$ cat src/rtl/lif_pkg.sv
// lif_pkg: shared FSM states, default neuron constants and width helpers for the LIF scheduler
package lif_pkg;
  typedef enum logic [1:0] {IDLE, RUN, DONE} state_t;
  localparam int STATE_W_D = 8;
  localparam int CUR_W_D = 4;
  localparam int THRESH_D = 24;
  localparam int LEAK_SHIFT_D = 2;
  function automatic int sum_w(input int state_w);
    return state_w + 1;
  endfunction
  function automatic int cnt_w(input int n);
    return n < 2 ? 1 : $clog2(n + 1);
  endfunction
endpackage

$ cat src/rtl/lif_update_unit.sv
// lif_update_unit: combinational leak, saturating integrate and threshold-fire for one neuron
module lif_update_unit
  import lif_pkg::*;
#(
  parameter int STATE_W = STATE_W_D,
  parameter int CUR_W = CUR_W_D,
  parameter int THRESH = THRESH_D,
  parameter int LEAK_SHIFT = LEAK_SHIFT_D
) (
  input  logic [STATE_W-1:0] state,
  input  logic [CUR_W-1:0]   cur,
  input  logic               refractory_active,
  output logic [STATE_W-1:0] next_state,
  output logic               spike
);
  localparam int SW = sum_w(STATE_W);
  logic [STATE_W-1:0] leaked;
  logic [SW-1:0] sum;
  logic [STATE_W-1:0] sat;
  // leak never underflows, so only the add needs the extra carry bit
  always_comb begin
    leaked = state - (state >> LEAK_SHIFT);
    sum = {1'b0, leaked} + SW'(refractory_active ? '0 : cur);
    sat = sum[STATE_W] ? '1 : sum[STATE_W-1:0];
    spike = !refractory_active && ({1'b0, sat} >= SW'(THRESH));
    next_state = spike ? '0 : sat;
  end
endmodule

$ cat src/rtl/lif_step_scheduler.sv
// lif_step_scheduler: one shared LIF unit sweeps N neurons per step; LIF_REFRACTORY_EN adds refractory counters
module lif_step_scheduler
  import lif_pkg::*;
#(
  parameter int N_NEURONS = 8,
  parameter int STATE_W = STATE_W_D,
  parameter int CUR_W = CUR_W_D,
  parameter int THRESH = THRESH_D,
  parameter int LEAK_SHIFT = LEAK_SHIFT_D,
  parameter int REFRAC_STEPS = 2
) (
  input  logic                       clk,
  input  logic                       rst,
  input  logic                       step_valid,
  output logic                       step_ready,
  input  logic [N_NEURONS*CUR_W-1:0] cur_vec,
  input  logic                       clr,
  output logic [N_NEURONS-1:0]       spike_vec,
  output logic                       out_valid,
  output logic                       busy,
  output logic [15:0]                step_cnt
);
  localparam int IDX_W = N_NEURONS > 1 ? $clog2(N_NEURONS) : 1;
  state_t state;
  logic [IDX_W-1:0] idx;
  logic [STATE_W-1:0] mem [N_NEURONS];
  logic [N_NEURONS*CUR_W-1:0] cur_cap;
  logic [N_NEURONS-1:0] acc;
  logic [STATE_W-1:0] nxt;
  logic spk, refr, last;
  assign last = idx == IDX_W'(N_NEURONS - 1);
  assign step_ready = state == IDLE && !clr;
  assign busy = state != IDLE;
  lif_update_unit #(
    .STATE_W(STATE_W),
    .CUR_W(CUR_W),
    .THRESH(THRESH),
    .LEAK_SHIFT(LEAK_SHIFT)
  ) u_update (
    .state(mem[idx]),
    .cur(cur_cap[idx*CUR_W +: CUR_W]),
    .refractory_active(refr),
    .next_state(nxt),
    .spike(spk)
  );
`ifdef LIF_REFRACTORY_EN
  localparam int RW = cnt_w(REFRAC_STEPS);
  logic [RW-1:0] refr_cnt [N_NEURONS];
  assign refr = refr_cnt[idx] != '0;
  // refractory counters reload on spike and count down once per processed step
  always_ff @(posedge clk) begin
    if (rst || (state == IDLE && clr)) begin
      for (int i = 0; i < N_NEURONS; i++) refr_cnt[i] <= '0;
    end else if (state == RUN) begin
      refr_cnt[idx] <= spk ? RW'(REFRAC_STEPS) : refr ? refr_cnt[idx] - 1'b1 : refr_cnt[idx];
    end
  end
`else
  assign refr = REFRAC_STEPS < 0;
`endif
  // step FSM: capture currents, sweep neurons through the shared unit, publish spikes
  always_ff @(posedge clk) begin
    if (rst) begin
      state <= IDLE;
      idx <= '0;
      acc <= '0;
      cur_cap <= '0;
      spike_vec <= '0;
      out_valid <= 1'b0;
      step_cnt <= '0;
      for (int i = 0; i < N_NEURONS; i++) mem[i] <= '0;
    end else begin
      out_valid <= 1'b0;
      case (state)
        IDLE: begin
          if (clr) begin
            for (int i = 0; i < N_NEURONS; i++) mem[i] <= '0;
          end else if (step_valid) begin
            cur_cap <= cur_vec;
            acc <= '0;
            idx <= '0;
            state <= RUN;
          end
        end
        RUN: begin
          mem[idx] <= nxt;
          acc[idx] <= spk;
          idx <= last ? '0 : idx + 1'b1;
          state <= last ? DONE : RUN;
        end
        DONE: begin
          spike_vec <= acc;
          out_valid <= 1'b1;
          step_cnt <= step_cnt + 1'b1;
          state <= IDLE;
        end
        default: state <= IDLE;
      endcase
    end
  end
endmodule

$ cat config.mk
export PLATFORM = ihp-sg13g2
export DESIGN_NAME = lif_step_scheduler
export DESIGN_NICKNAME = d
export VERILOG_FILES = /design/src/rtl/lif_pkg.sv /design/src/rtl/lif_update_unit.sv /design/src/rtl/lif_step_scheduler.sv
export SDC_FILE = /design/constraint.sdc
export NUM_CORES = 1
export LEC_CHECK = 0
export BUFFER_PORTS_ARGS = -buffer_cell sg13g2_buf_2
export CORE_MARGIN = 20
export CORE_UTILIZATION = 58
export DETAILED_ROUTE_END_ITERATION = 8
export MAX_ROUTING_LAYER = Metal4
export PLACE_DENSITY = 0.82
export SLEW_MARGIN = 5
export SYNTH_ARGS = -nofsm -noshare
export SYNTH_HDL_FRONTEND = slang
export SYNTH_SLANG_ARGS = --single-unit
$ cat constraint.sdc
create_clock -name clk -period 3 [get_ports clk]
set_clock_uncertainty 0.15 [all_clocks]
set_input_delay 0.15 -clock clk [delete_from_list [all_inputs] [get_ports clk]]
set_output_delay 0.15 -clock clk [all_outputs]
set_load 0.02 [all_outputs]
==> out/metrics.yaml, run 1 <==
finalSetupViolations: 0
start_kind: "register"
grt_max_degree: 17
leakagePower_nw: 346
core-area_sq_mm: 0.0172
num_antenna_cells: 0
row_count: 34
fin_util: 0.767
yosys_warnings: 1
wl_per_cell_um: 24.9
fin_tns_setup_ns: 0
grt_use_total: 0.132
required_ns: 3.15
syn_area_per_cell_sq_um: 17.5
first_pass_iters: 4
io_buffers: 62
initial_core_util: 0.610
path_max_fanout: 8
overflow: 0
hpwlAfterDp_mm: 15.3
cts_tree: "done"
ys_seq_elements: 113
nets: 895
antenna_found_initial: 0
numCtsBuffers: 49
nFillCells: 654
post_drt_via_cell_ratio: 5.90
end_kind: "register"
grt_pass1_vias: 4979
clk_latency_ns: 0.42
syn_area_sq_mm: 0.0105
drv_fanout: 1
regArea_sq_mm: 0.00554
finalCritPeriodShare: 0.912
routed-via-count: 5148
htreeDepth: 5
routed_wl_mm: 21.7
synth-seq-area-share: 0.528
gp_congestion: 0.644
die_w_um: 175
clkSlewWorstSetupHoldPaths_ns: 0.04
num_io_pins: 63
max_clock_freq_ghz: 0.366
layout_min_cycle_time_ns: 2.73
area_growth_pct: 25.8
drc_errors: 0
cts_root_buf: "buf_4"
critPathArrivalTime_ns: 2.89
outcome: "finished with violations"
post_cts_resized: 0
slew_headroom: 0.838
clock_sinks: 113
cts_buffer_depth: 3
tap_cells: 0
critPathKind: "register to register"
violations: "fanout limit"
max-vdd-ir-drop_mv: 3.94
finalMaxSlewViolations: 0
powerDensity_mw_per_mm2: 270
dr.first_iter.drc_count: 300
rsz0062_at_grt: "false"
final_hold_viol_count: 0
yosysUniqueCellTypes: 37
holdWs_ns: 0.0271
cap_viol_max_count: 0
ant_nets: 0
multiInputGateArea_sq_mm: 0.00428
hold_path_class: "input pin to register"
fp.dieH_um: 175
grt_first_pass_wirelength_mm: 33.8
syn_inst: 600
die-area_sq_mm: 0.0305
tightest_slew_ns: 0.406
drive_above_1_share: 0.138
==> worst paths after layout <==
check | cells after the start | end | start | slack, ns
worst max-delay path | 12 | mem[3][2]$_SDFFCE_PN0P_ | register | 0.27
worst min-delay path | 5 | cur_cap[26]$_SDFFE_PP0P_ | clr | 0.03
worst max register to register | 12 | mem[3][2]$_SDFFCE_PN0P_ | register | 0.27
worst min register to register | 2 | mem[0][0]$_SDFFCE_PN0P_ | mem[0][0]$_SDFFCE_PN0P_ | 0.14
==> timing repair <==
item	4_1_cts	5_1_grt
hold endpoints to repair	44	0
hold buffers	35	0
setup buffers	0	1
setup endpoints to repair	0	2
==> metal layers <==
metal | up-vias | global-route usage | routed length [um]
Metal4 | 0 | 0.00516 | 1400
Metal5 | - | - | 0
Metal3 | 233 | 0.125 | 8190
Metal2 | 2364 | 0.268 | 12100
Metal1 | 2551 | - | -
==> cells in the final DEF (no fill, tap or decap), types with 11 or more instances in the layout <==
master         synthesis  final
tiehi                  1    113
nor2_1                38     38
o21ai_1               53     53
buf_8                  4     17
xor2_1                12     12
buf_1                 26     39
mux4_1                18     18
buf_2                  3     62
xnor2_1               11     11
dlygate4sd3_1          0     35
buf_4                  6     33
dfrbpq_1             113    113
a21oi_1               57     57
inv_1                 34     49
nand2_1              139    139
==> layout make-up <==
class / instances / share of cell area
clock buffers: 49 / 0.0649
clock inverters: 15 / 0.00619
inverters: 34 / 0.0140
multi-input cells: 411 / 0.324
flip-flops and latches: 113 / 0.419
tie cells: 113 / 0.0621
repair buffers: 137 / 0.109
==> metrics by stage <==
step / setup slack (ns) / total power [mW] / instances / area (sq um)
6_report: 0.265 / 3.56 / 872 / 13200
5_1_grt: 0.123 / 3.66 / 872 / 13200
2_1_floorplan: 0.916 / 2.21 / 712 / 11300
4_1_cts: 0.215 / 3.55 / 871 / 13200
3_5_place_dp: 0.240 / 2.26 / 772 / 11700
3_3_place_gp: 0.391 / 2.25 / 772 / 11700
==> report_power, final <==
part / switching (mW) / internal, mW
combinational: 0.105 / 0.0905
clock: 0.479 / 0.805
sequential: 0.0141 / 2.07
==> cell families after synthesis <==
kind of cell | count (synthesis) | synth area share
buffers and inverters | 75 | 0.0642
AND/OR/NAND/NOR | 234 | 0.180
other | 1 | 0.000692
multiplexers | 27 | 0.0811
AO/OA/AOI/OAI | 127 | 0.115
flip-flops | 113 | 0.528
XOR/XNOR | 23 | 0.0318
==> critical path, cell delays in order (launching register included) <==
cell,delay [ns]
dfrbpq_1,0.35
mux4_1,0.30
mux2_1,0.20
buf_1,0.17
and3_1,0.12
a221oi_1,0.17
xnor2_1,0.31
buf_1,0.18
a21oi_1,0.12
a221oi_1,0.18
buf_1,0.20
a22oi_1,0.12
inv_1,0.05
==> synthesized netlist by cell type <==
cell / number / share of area
nand2_1: 139 / 0.096
dfrbpq_1: 113 / 0.53
a21oi_1: 57 / 0.049
o21ai_1: 53 / 0.046
nor2_1: 38 / 0.026
inv_1: 34 / 0.018
buf_1: 26 / 0.018
mux4_1: 18 / 0.065
xor2_1: 12 / 0.017
xnor2_1: 11 / 0.015
a22oi_1: 10 / 0.010
nand3_1: 10 / 0.0086
mux2_1: 8 / 0.014
nand2b_1: 7 / 0.0061
nand4_1: 7 / 0.0073
buf_4: 6 / 0.0083
nor2b_1: 6 / 0.0052
or2_1: 6 / 0.0052
buf_8: 4 / 0.0090
a21oi_2: 3 / 0.0042
and4_1: 3 / 0.0042
buf_2: 3 / 0.0026
nor3_1: 3 / 0.0026
or4_1: 3 / 0.0042
a221oi_1: 2 / 0.0028
and2_1: 2 / 0.0017
and3_1: 2 / 0.0024
buf_16: 2 / 0.0086
nand2_2: 2 / 0.0021
nor4_1: 2 / 0.0021
or3_1: 2 / 0.0024
a21o_1: 1 / 0.0012
a21o_2: 1 / 0.0014
mux2_2: 1 / 0.0019
nand3b_1: 1 / 0.0012
nor4_2: 1 / 0.0021
tiehi: 1 / 0.00069
==> flip-flops by register name, summed over array words and instances (netlist names), named ones only <==
name and count:
mem 40, step_cnt 16, spike_vec 8, state 2
cur_cap 32, out_valid 1, idx 3, acc 8
No activity file was read; power rests on OpenSTA's default activity.
==> run 2, diff against run 1 <==
CORE_ASPECT_RATIO = 0.8   (was unset)
PLACE_DENSITY = 0.85   (was 0.82)
==> run 2 against run 1 <==
The flow still finishes with violations (fanout limit). Critical path depth did not move. Sequential share of layout area fell by 2.0 points. Maximum frequency shrank 6.2%. Design area rose by 5.1%. First-iteration DRC count grew 92%. Cell count rose by 0.34%.
==> out/metrics.yaml, run 2 (synthesis gave the netlist of run 1 again) <==
outcome: "finished with violations"
violations: "fanout limit"
numCtsBuffers: 49  # unchanged
regArea_sq_mm: 0.00554  # unchanged
wl_per_cell_um: 30.2  # +21%
required_ns: 3.08  # -0.07 ns
largest_reg_flops: 40  # unchanged
cts_buffer_depth: 3  # unchanged
die-area_sq_mm: 0.0305  # +0.22%
max_clock_freq_ghz: 0.343  # -6.2%
layout_min_cycle_time_ns: 2.92  # +0.182 ns
hold_path_class: "input pin to register"
grt_first_pass_wirelength_mm: 39.6  # +17%
drt-metal2-wl_mm: 13.4  # +11%
wl_metal4_mm: 3.02  # +120%
post_drt_via_cell_ratio: 6.41  # +8.6%
final_cell_mix: "nand2_1, dfrbpq_1, tiehi"
first_pass_iters: 5  # +1
io_buffers: 62  # unchanged
slew_headroom: 0.837  # -0.00114
core-area_sq_mm: 0.0175  # +2.0%
max-vdd-ir-drop_mv: 6.43  # +63%
top_register: "mem"
hpwlAfterDp_mm: 15.8  # +3.1%
antenna_found_initial: 0  # unchanged
gp_congestion: 0.636  # -1.3%
multiInputGateArea_sq_mm: 0.00429  # +0.25%
critPathMostFrequentCell: "buf_1"
drv_fanout: 1  # unchanged
final_cell_area_sq_mm: 0.0139  # +5.1%
critPathArrivalTime_ns: 3.00  # +0.11 ns
dpl_cell_area_sq_mm: 0.0117  # about the same
slowest_stage: "dfrbpq_1"
routed_wl_mm: 26.4  # +22%
metal3_length_mm: 9.99  # +22%
path_max_fanout: 8  # unchanged
dr.first_iter.drc_count: 575  # +92%
path_cells: "mux4_1, mux2_1, buf_1, nor2_1, a221oi_1, xnor2_1, buf_1, a21oi_1, a221oi_1, buf_1, a22oi_1, inv_1"
nFillCells: 612  # -6.4%
largestRegisters: "mem x40, cur_cap x32, step_cnt x16"
drive_above_1_share: 0.138  # +0.000671
initial_core_util: 0.598  # -0.0117
critPathKind: "register to register"
critical_path.max_stage_delay_ns: 0.38  # +0.03 ns
grt_max_degree: 17  # unchanged
tap_cells: 0  # unchanged
finalSetupViolations: 0  # unchanged
layout.cells.most_common: "nand2_1"
fp.dieH_um: 160  # -8.1%
end_kind: "register"
ant_nets: 0  # unchanged
tightest_slew_ns: 0.409  # +0.00287 ns
clock_sinks: 113  # unchanged
final_hold_viol_count: 0  # unchanged
start_kind: "register"
num_antenna_cells: 0  # unchanged
leakagePower_nw: 350  # +1.1%
clkSlewWorstSetupHoldPaths_ns: 0.03  # about the same
holdWs_ns: 0.0942  # +0.0671 ns
cts_root_buf: "buf_8"
clk_latency_ns: 0.37  # -0.05 ns
area_growth_pct: 32.2
finalMaxSlewViolations: 0  # unchanged
cap_viol_max_count: 0  # unchanged
finalCritPeriodShare: 0.972  # +0.0605
grt_pass1_vias: 5378  # +8.0%
grt_use_total: 0.159  # +0.0271
cts_tree: "done"
nets: 898  # +0.34%
row_count: 31  # -8.8%
drc_errors: 0  # unchanged
overflow: 0  # unchanged
num_io_pins: 63  # unchanged
die_w_um: 190  # +9.1%
powerDensity_mw_per_mm2: 326  # +21%
routed-via-count: 5611  # +9.0%
htreeDepth: 5  # unchanged
[run 2: cell count changes in the layout (fill, tap and decap cells not counted)]
cell           delta
buf_1             +4
nor4_1            -1
nor4_2            +1
buf_16           +16
buf_4            -33
buf_8            +17
dlygate4sd3_1     -1
[run 2: final cells by class]
class	instances	share of cell area
tie	113	0.0591
clock buffer	49	0.108
clock inverter	15	0.00589
inverter	34	0.0133
sequential	113	0.399
timing repair buffer	140	0.105
multi-input combinational	411	0.309
[run 2: report_power, final]
part / switching, mW / internal [mW]
Sequential: 0.0167 / 2.07
Clock: 0.632 / 1.59
Combinational: 0.115 / 0.0904
[run 2: path summary, 6_finish.rpt]
path | startpoint | depth (start not counted) | slack (ns) | endpoint
worst max-delay path | register | 12 | 0.08 | mem[4][2]$_SDFFCE_PN0P_
worst min-delay path | clr | 5 | 0.09 | cur_cap[31]$_SDFFE_PP0P_
worst max register to register | register | 12 | 0.08 | mem[4][2]$_SDFFCE_PN0P_
worst min register to register | mem[3][4]$_SDFFCE_PN0P_ | 2 | 0.14 | mem[3][4]$_SDFFCE_PN0P_
[run 2: metal layers]
| layer | vias to the layer above | share of wire | GRT usage |
|---|---|---|---|
| Metal2 | 2619 | 0.51 | 0.312 |
| Metal4 | 0 | 0.11 | 0.0151 |
| Metal3 | 428 | 0.38 | 0.152 |
| Metal5 | - | 0 | - |
| Metal1 | 2564 | - | - |
[run 2: what timing repair did]
action	CTS	global route
resized for setup	0	1
hold buffers	34	0
setup endpoints to repair	0	48
endpoints found under the hold margin	37	0
setup buffers	0	6
[run 2: worst max-delay path, delay by kind of cell (launching register included)]
| family | cells | cell delay (ns) |
|---|---|---|
| flops | 1 | 0.38 |
| compound gates | 4 | 0.69 |
| mux | 2 | 0.50 |
| xor+xnor | 1 | 0.29 |
| buf+inv | 4 | 0.71 |
| simple gates | 1 | 0.06 |
[run 2: through the flow]
stage                util  instances  TNS, ns  power (mW)  setup slack (ns)
floorplan               -        712        0        2.21             0.916
global placement    0.664        771        0        2.25             0.372
detailed placement  0.664        771        0        2.26             0.169
CTS                 0.786        869        0        4.49            0.0482
global route        0.790        875   -0.141        4.61           -0.0497
finish              0.790        875        0        4.52            0.0836
==> run 3, diff against run 2 <==
CORE_UTILIZATION = 50   (was 58)
PLACE_DENSITY = 0.75   (was 0.85)
==> run 3 against run 2 <==
The run still ends with fanout limit unresolved. Cell count grew 0.11%. Total power fell by 0.70%. Utilization shrank 10 points. Sequential power hardly changed. Hold slack lost 0.062 ns. Critical endpoint is now mem[6][4]$_SDFFCE_PN0P_.
==> out/metrics.yaml, run 3 (synthesis gave the netlist of run 1 again) <==
end_kind: "register"
row_count: 33  # +6.5%
fin_tns_setup_ns: 0  # unchanged
min_from: "step_valid"
dr.first_iter.drc_count: 308  # -46%
hpwlAfterDp_mm: 15.4  # -2.6%
grt_use_total: 0.118  # -0.0413
required_ns: 3.09  # about the same
violations: "fanout limit"
grt_max_degree: 17  # unchanged
outcome: "finished with violations"
drive_above_1_share: 0.139  # +0.000984
grt_pass1_vias: 5072  # -5.7%
routed-via-count: 4977  # -11%
path_cells: "mux4_1, mux2_1, buf_1, or2_1, a221oi_1, xnor2_1, buf_1, or3_1, nand4_1, a22oi_1, buf_8, o21ai_1"
tap_cells: 0  # unchanged
num_antenna_cells: 0  # unchanged
wl_per_cell_um: 24.2  # -20%
clk_latency_ns: 0.37  # about the same
start_kind: "register"
num_io_pins: 63  # unchanged
initial_core_util: 0.520  # -0.0779
crit_family: "multiplexers"
cap_viol_max_count: 0  # unchanged
path_max_fanout: 8  # unchanged
hold_path_class: "input pin to register"
drv_fanout: 1  # unchanged
cts_buffer_depth: 3  # unchanged
post_drt_via_cell_ratio: 5.68  # -11%
max_clock_freq_ghz: 0.354  # +3.2%
fp.dieH_um: 170  # +5.8%
die_w_um: 202  # +6.1%
clkSlewWorstSetupHoldPaths_ns: 0.02  # about the same
routed_wl_mm: 21.2  # -20%
final_cell_mix: "nand2_1, dfrbpq_1, tiehi"
finalSetupViolations: 0  # unchanged
largestRegisters: "mem x40, cur_cap x32, step_cnt x16"
clock_sinks: 113  # unchanged
top_register: "mem"
antenna_found_initial: 0  # unchanged
rsz0062_at_grt: "false"
cp_num_buf_inv: 3  # -1
critPathMostFrequentCell: "buf_1"
core-area_sq_mm: 0.0202  # +15%
critPathArrivalTime_ns: 2.92  # -0.08 ns
cts_root_buf: "buf_8"
nets: 899  # +0.11%
finalMaxSlewViolations: 0  # unchanged
first_pass_iters: 5  # unchanged
leakagePower_nw: 499  # +43%
nFillCells: 896  # +46%
slowest_stage: "dfrbpq_1"
htreeDepth: 5  # unchanged
max-vdd-ir-drop_mv: 4.57  # -29%
tightest_slew_ns: 0.361  # -0.0475 ns
overflow: 0  # unchanged
numCtsBuffers: 49  # unchanged
io_buffers: 62  # unchanged
layout.cells.most_common: "nand2_1"
area_growth_pct: 32.6
powerDensity_mw_per_mm2: 322  # -1.0%
slew_headroom: 0.856  # +0.0190
largest_reg_flops: 40  # unchanged
finalCritPeriodShare: 0.942  # -0.0304
drc_errors: 0  # unchanged
holdWs_ns: 0.0325  # -0.0617 ns
final_hold_viol_count: 0  # unchanged
gp_congestion: 0.687  # +8.1%
grt_first_pass_wirelength_mm: 33.7  # -15%
critical_path.max_stage_delay_ns: 0.36  # -0.02 ns
ant_nets: 0  # unchanged
layout_min_cycle_time_ns: 2.83  # -0.0913 ns
cts_tree: "done"
die-area_sq_mm: 0.0342  # +12%
critPathKind: "register to register"
run 3: cell count changes in the layout (fill, tap and decap cells not counted), sizes merged:
cell	change
buf	-3
dlygate4sd3	+4
run 3: final timing paths:
path	end	slack, ns	cells past startpoint
setup / recovery	mem[6][4]$_SDFFCE_PN0P_	0.17	12
hold / removal	state[0]$_SDFFE_PP0P_	0.03	4
setup reg to reg	mem[6][4]$_SDFFCE_PN0P_	0.17	12
hold reg to reg	mem[1][3]$_SDFFCE_PN0P_	0.14	2
run 3: repair_timing:
| item | 4_1_cts | 5_1_grt |
|---|---|---|
| setup endpoints to repair | 0 | 12 |
| gates resized for setup | 0 | 1 |
| hold endpoints to repair | 37 | 0 |
| hold buffers | 38 | 0 |
| setup buffers | 0 | 1 |
run 3: layout make-up:
cell class / count / area, sq um / share of cell area
tie cells: 113 / 820 / 0.0589
repair buffers: 141 / 1500 / 0.108
clock inverters: 15 / 81.6 / 0.00587
inverters: 34 / 185 / 0.0133
clock buffers: 49 / 1500 / 0.108
flip-flops and latches: 113 / 5540 / 0.398
multi-input cells: 411 / 4290 / 0.308
run 3: worst reg2reg max path: stages (launching register included):
cell,delay (ns)
dfrbpq_1,0.36
mux4_1,0.31
mux2_1,0.19
buf_1,0.17
or2_1,0.13
a221oi_1,0.24
xnor2_1,0.25
buf_1,0.20
or3_1,0.12
nand4_1,0.19
a22oi_1,0.19
buf_8,0.13
o21ai_1,0.07
run 3: power breakdown:
part           switching (mW)  internal, mW
clock network           0.614          1.59
logic                   0.102        0.0927
registers              0.0129          2.07
run 3: layer usage:
metal / global-route usage / routed length [um] / vias to the layer above
Metal5: - / 0 / -
Metal2: 0.222 / 11200 / 2242
Metal4: 0.00342 / 1030 / 0
Metal3: 0.126 / 8970 / 176
Metal1: - / - / 2559
run 3: stage by stage:
step	util	setup WS [ns]	instances	total power, mW	area, sq um
after global placement	0.578	0.400	773	2.25	11700
after floorplan	-	0.916	712	2.21	11300
final	0.690	0.175	876	4.49	13900
after global routing	0.690	0.0668	876	4.61	13900
after detailed placement	0.578	0.144	773	2.26	11700
after CTS	0.688	0.103	875	4.50	13900
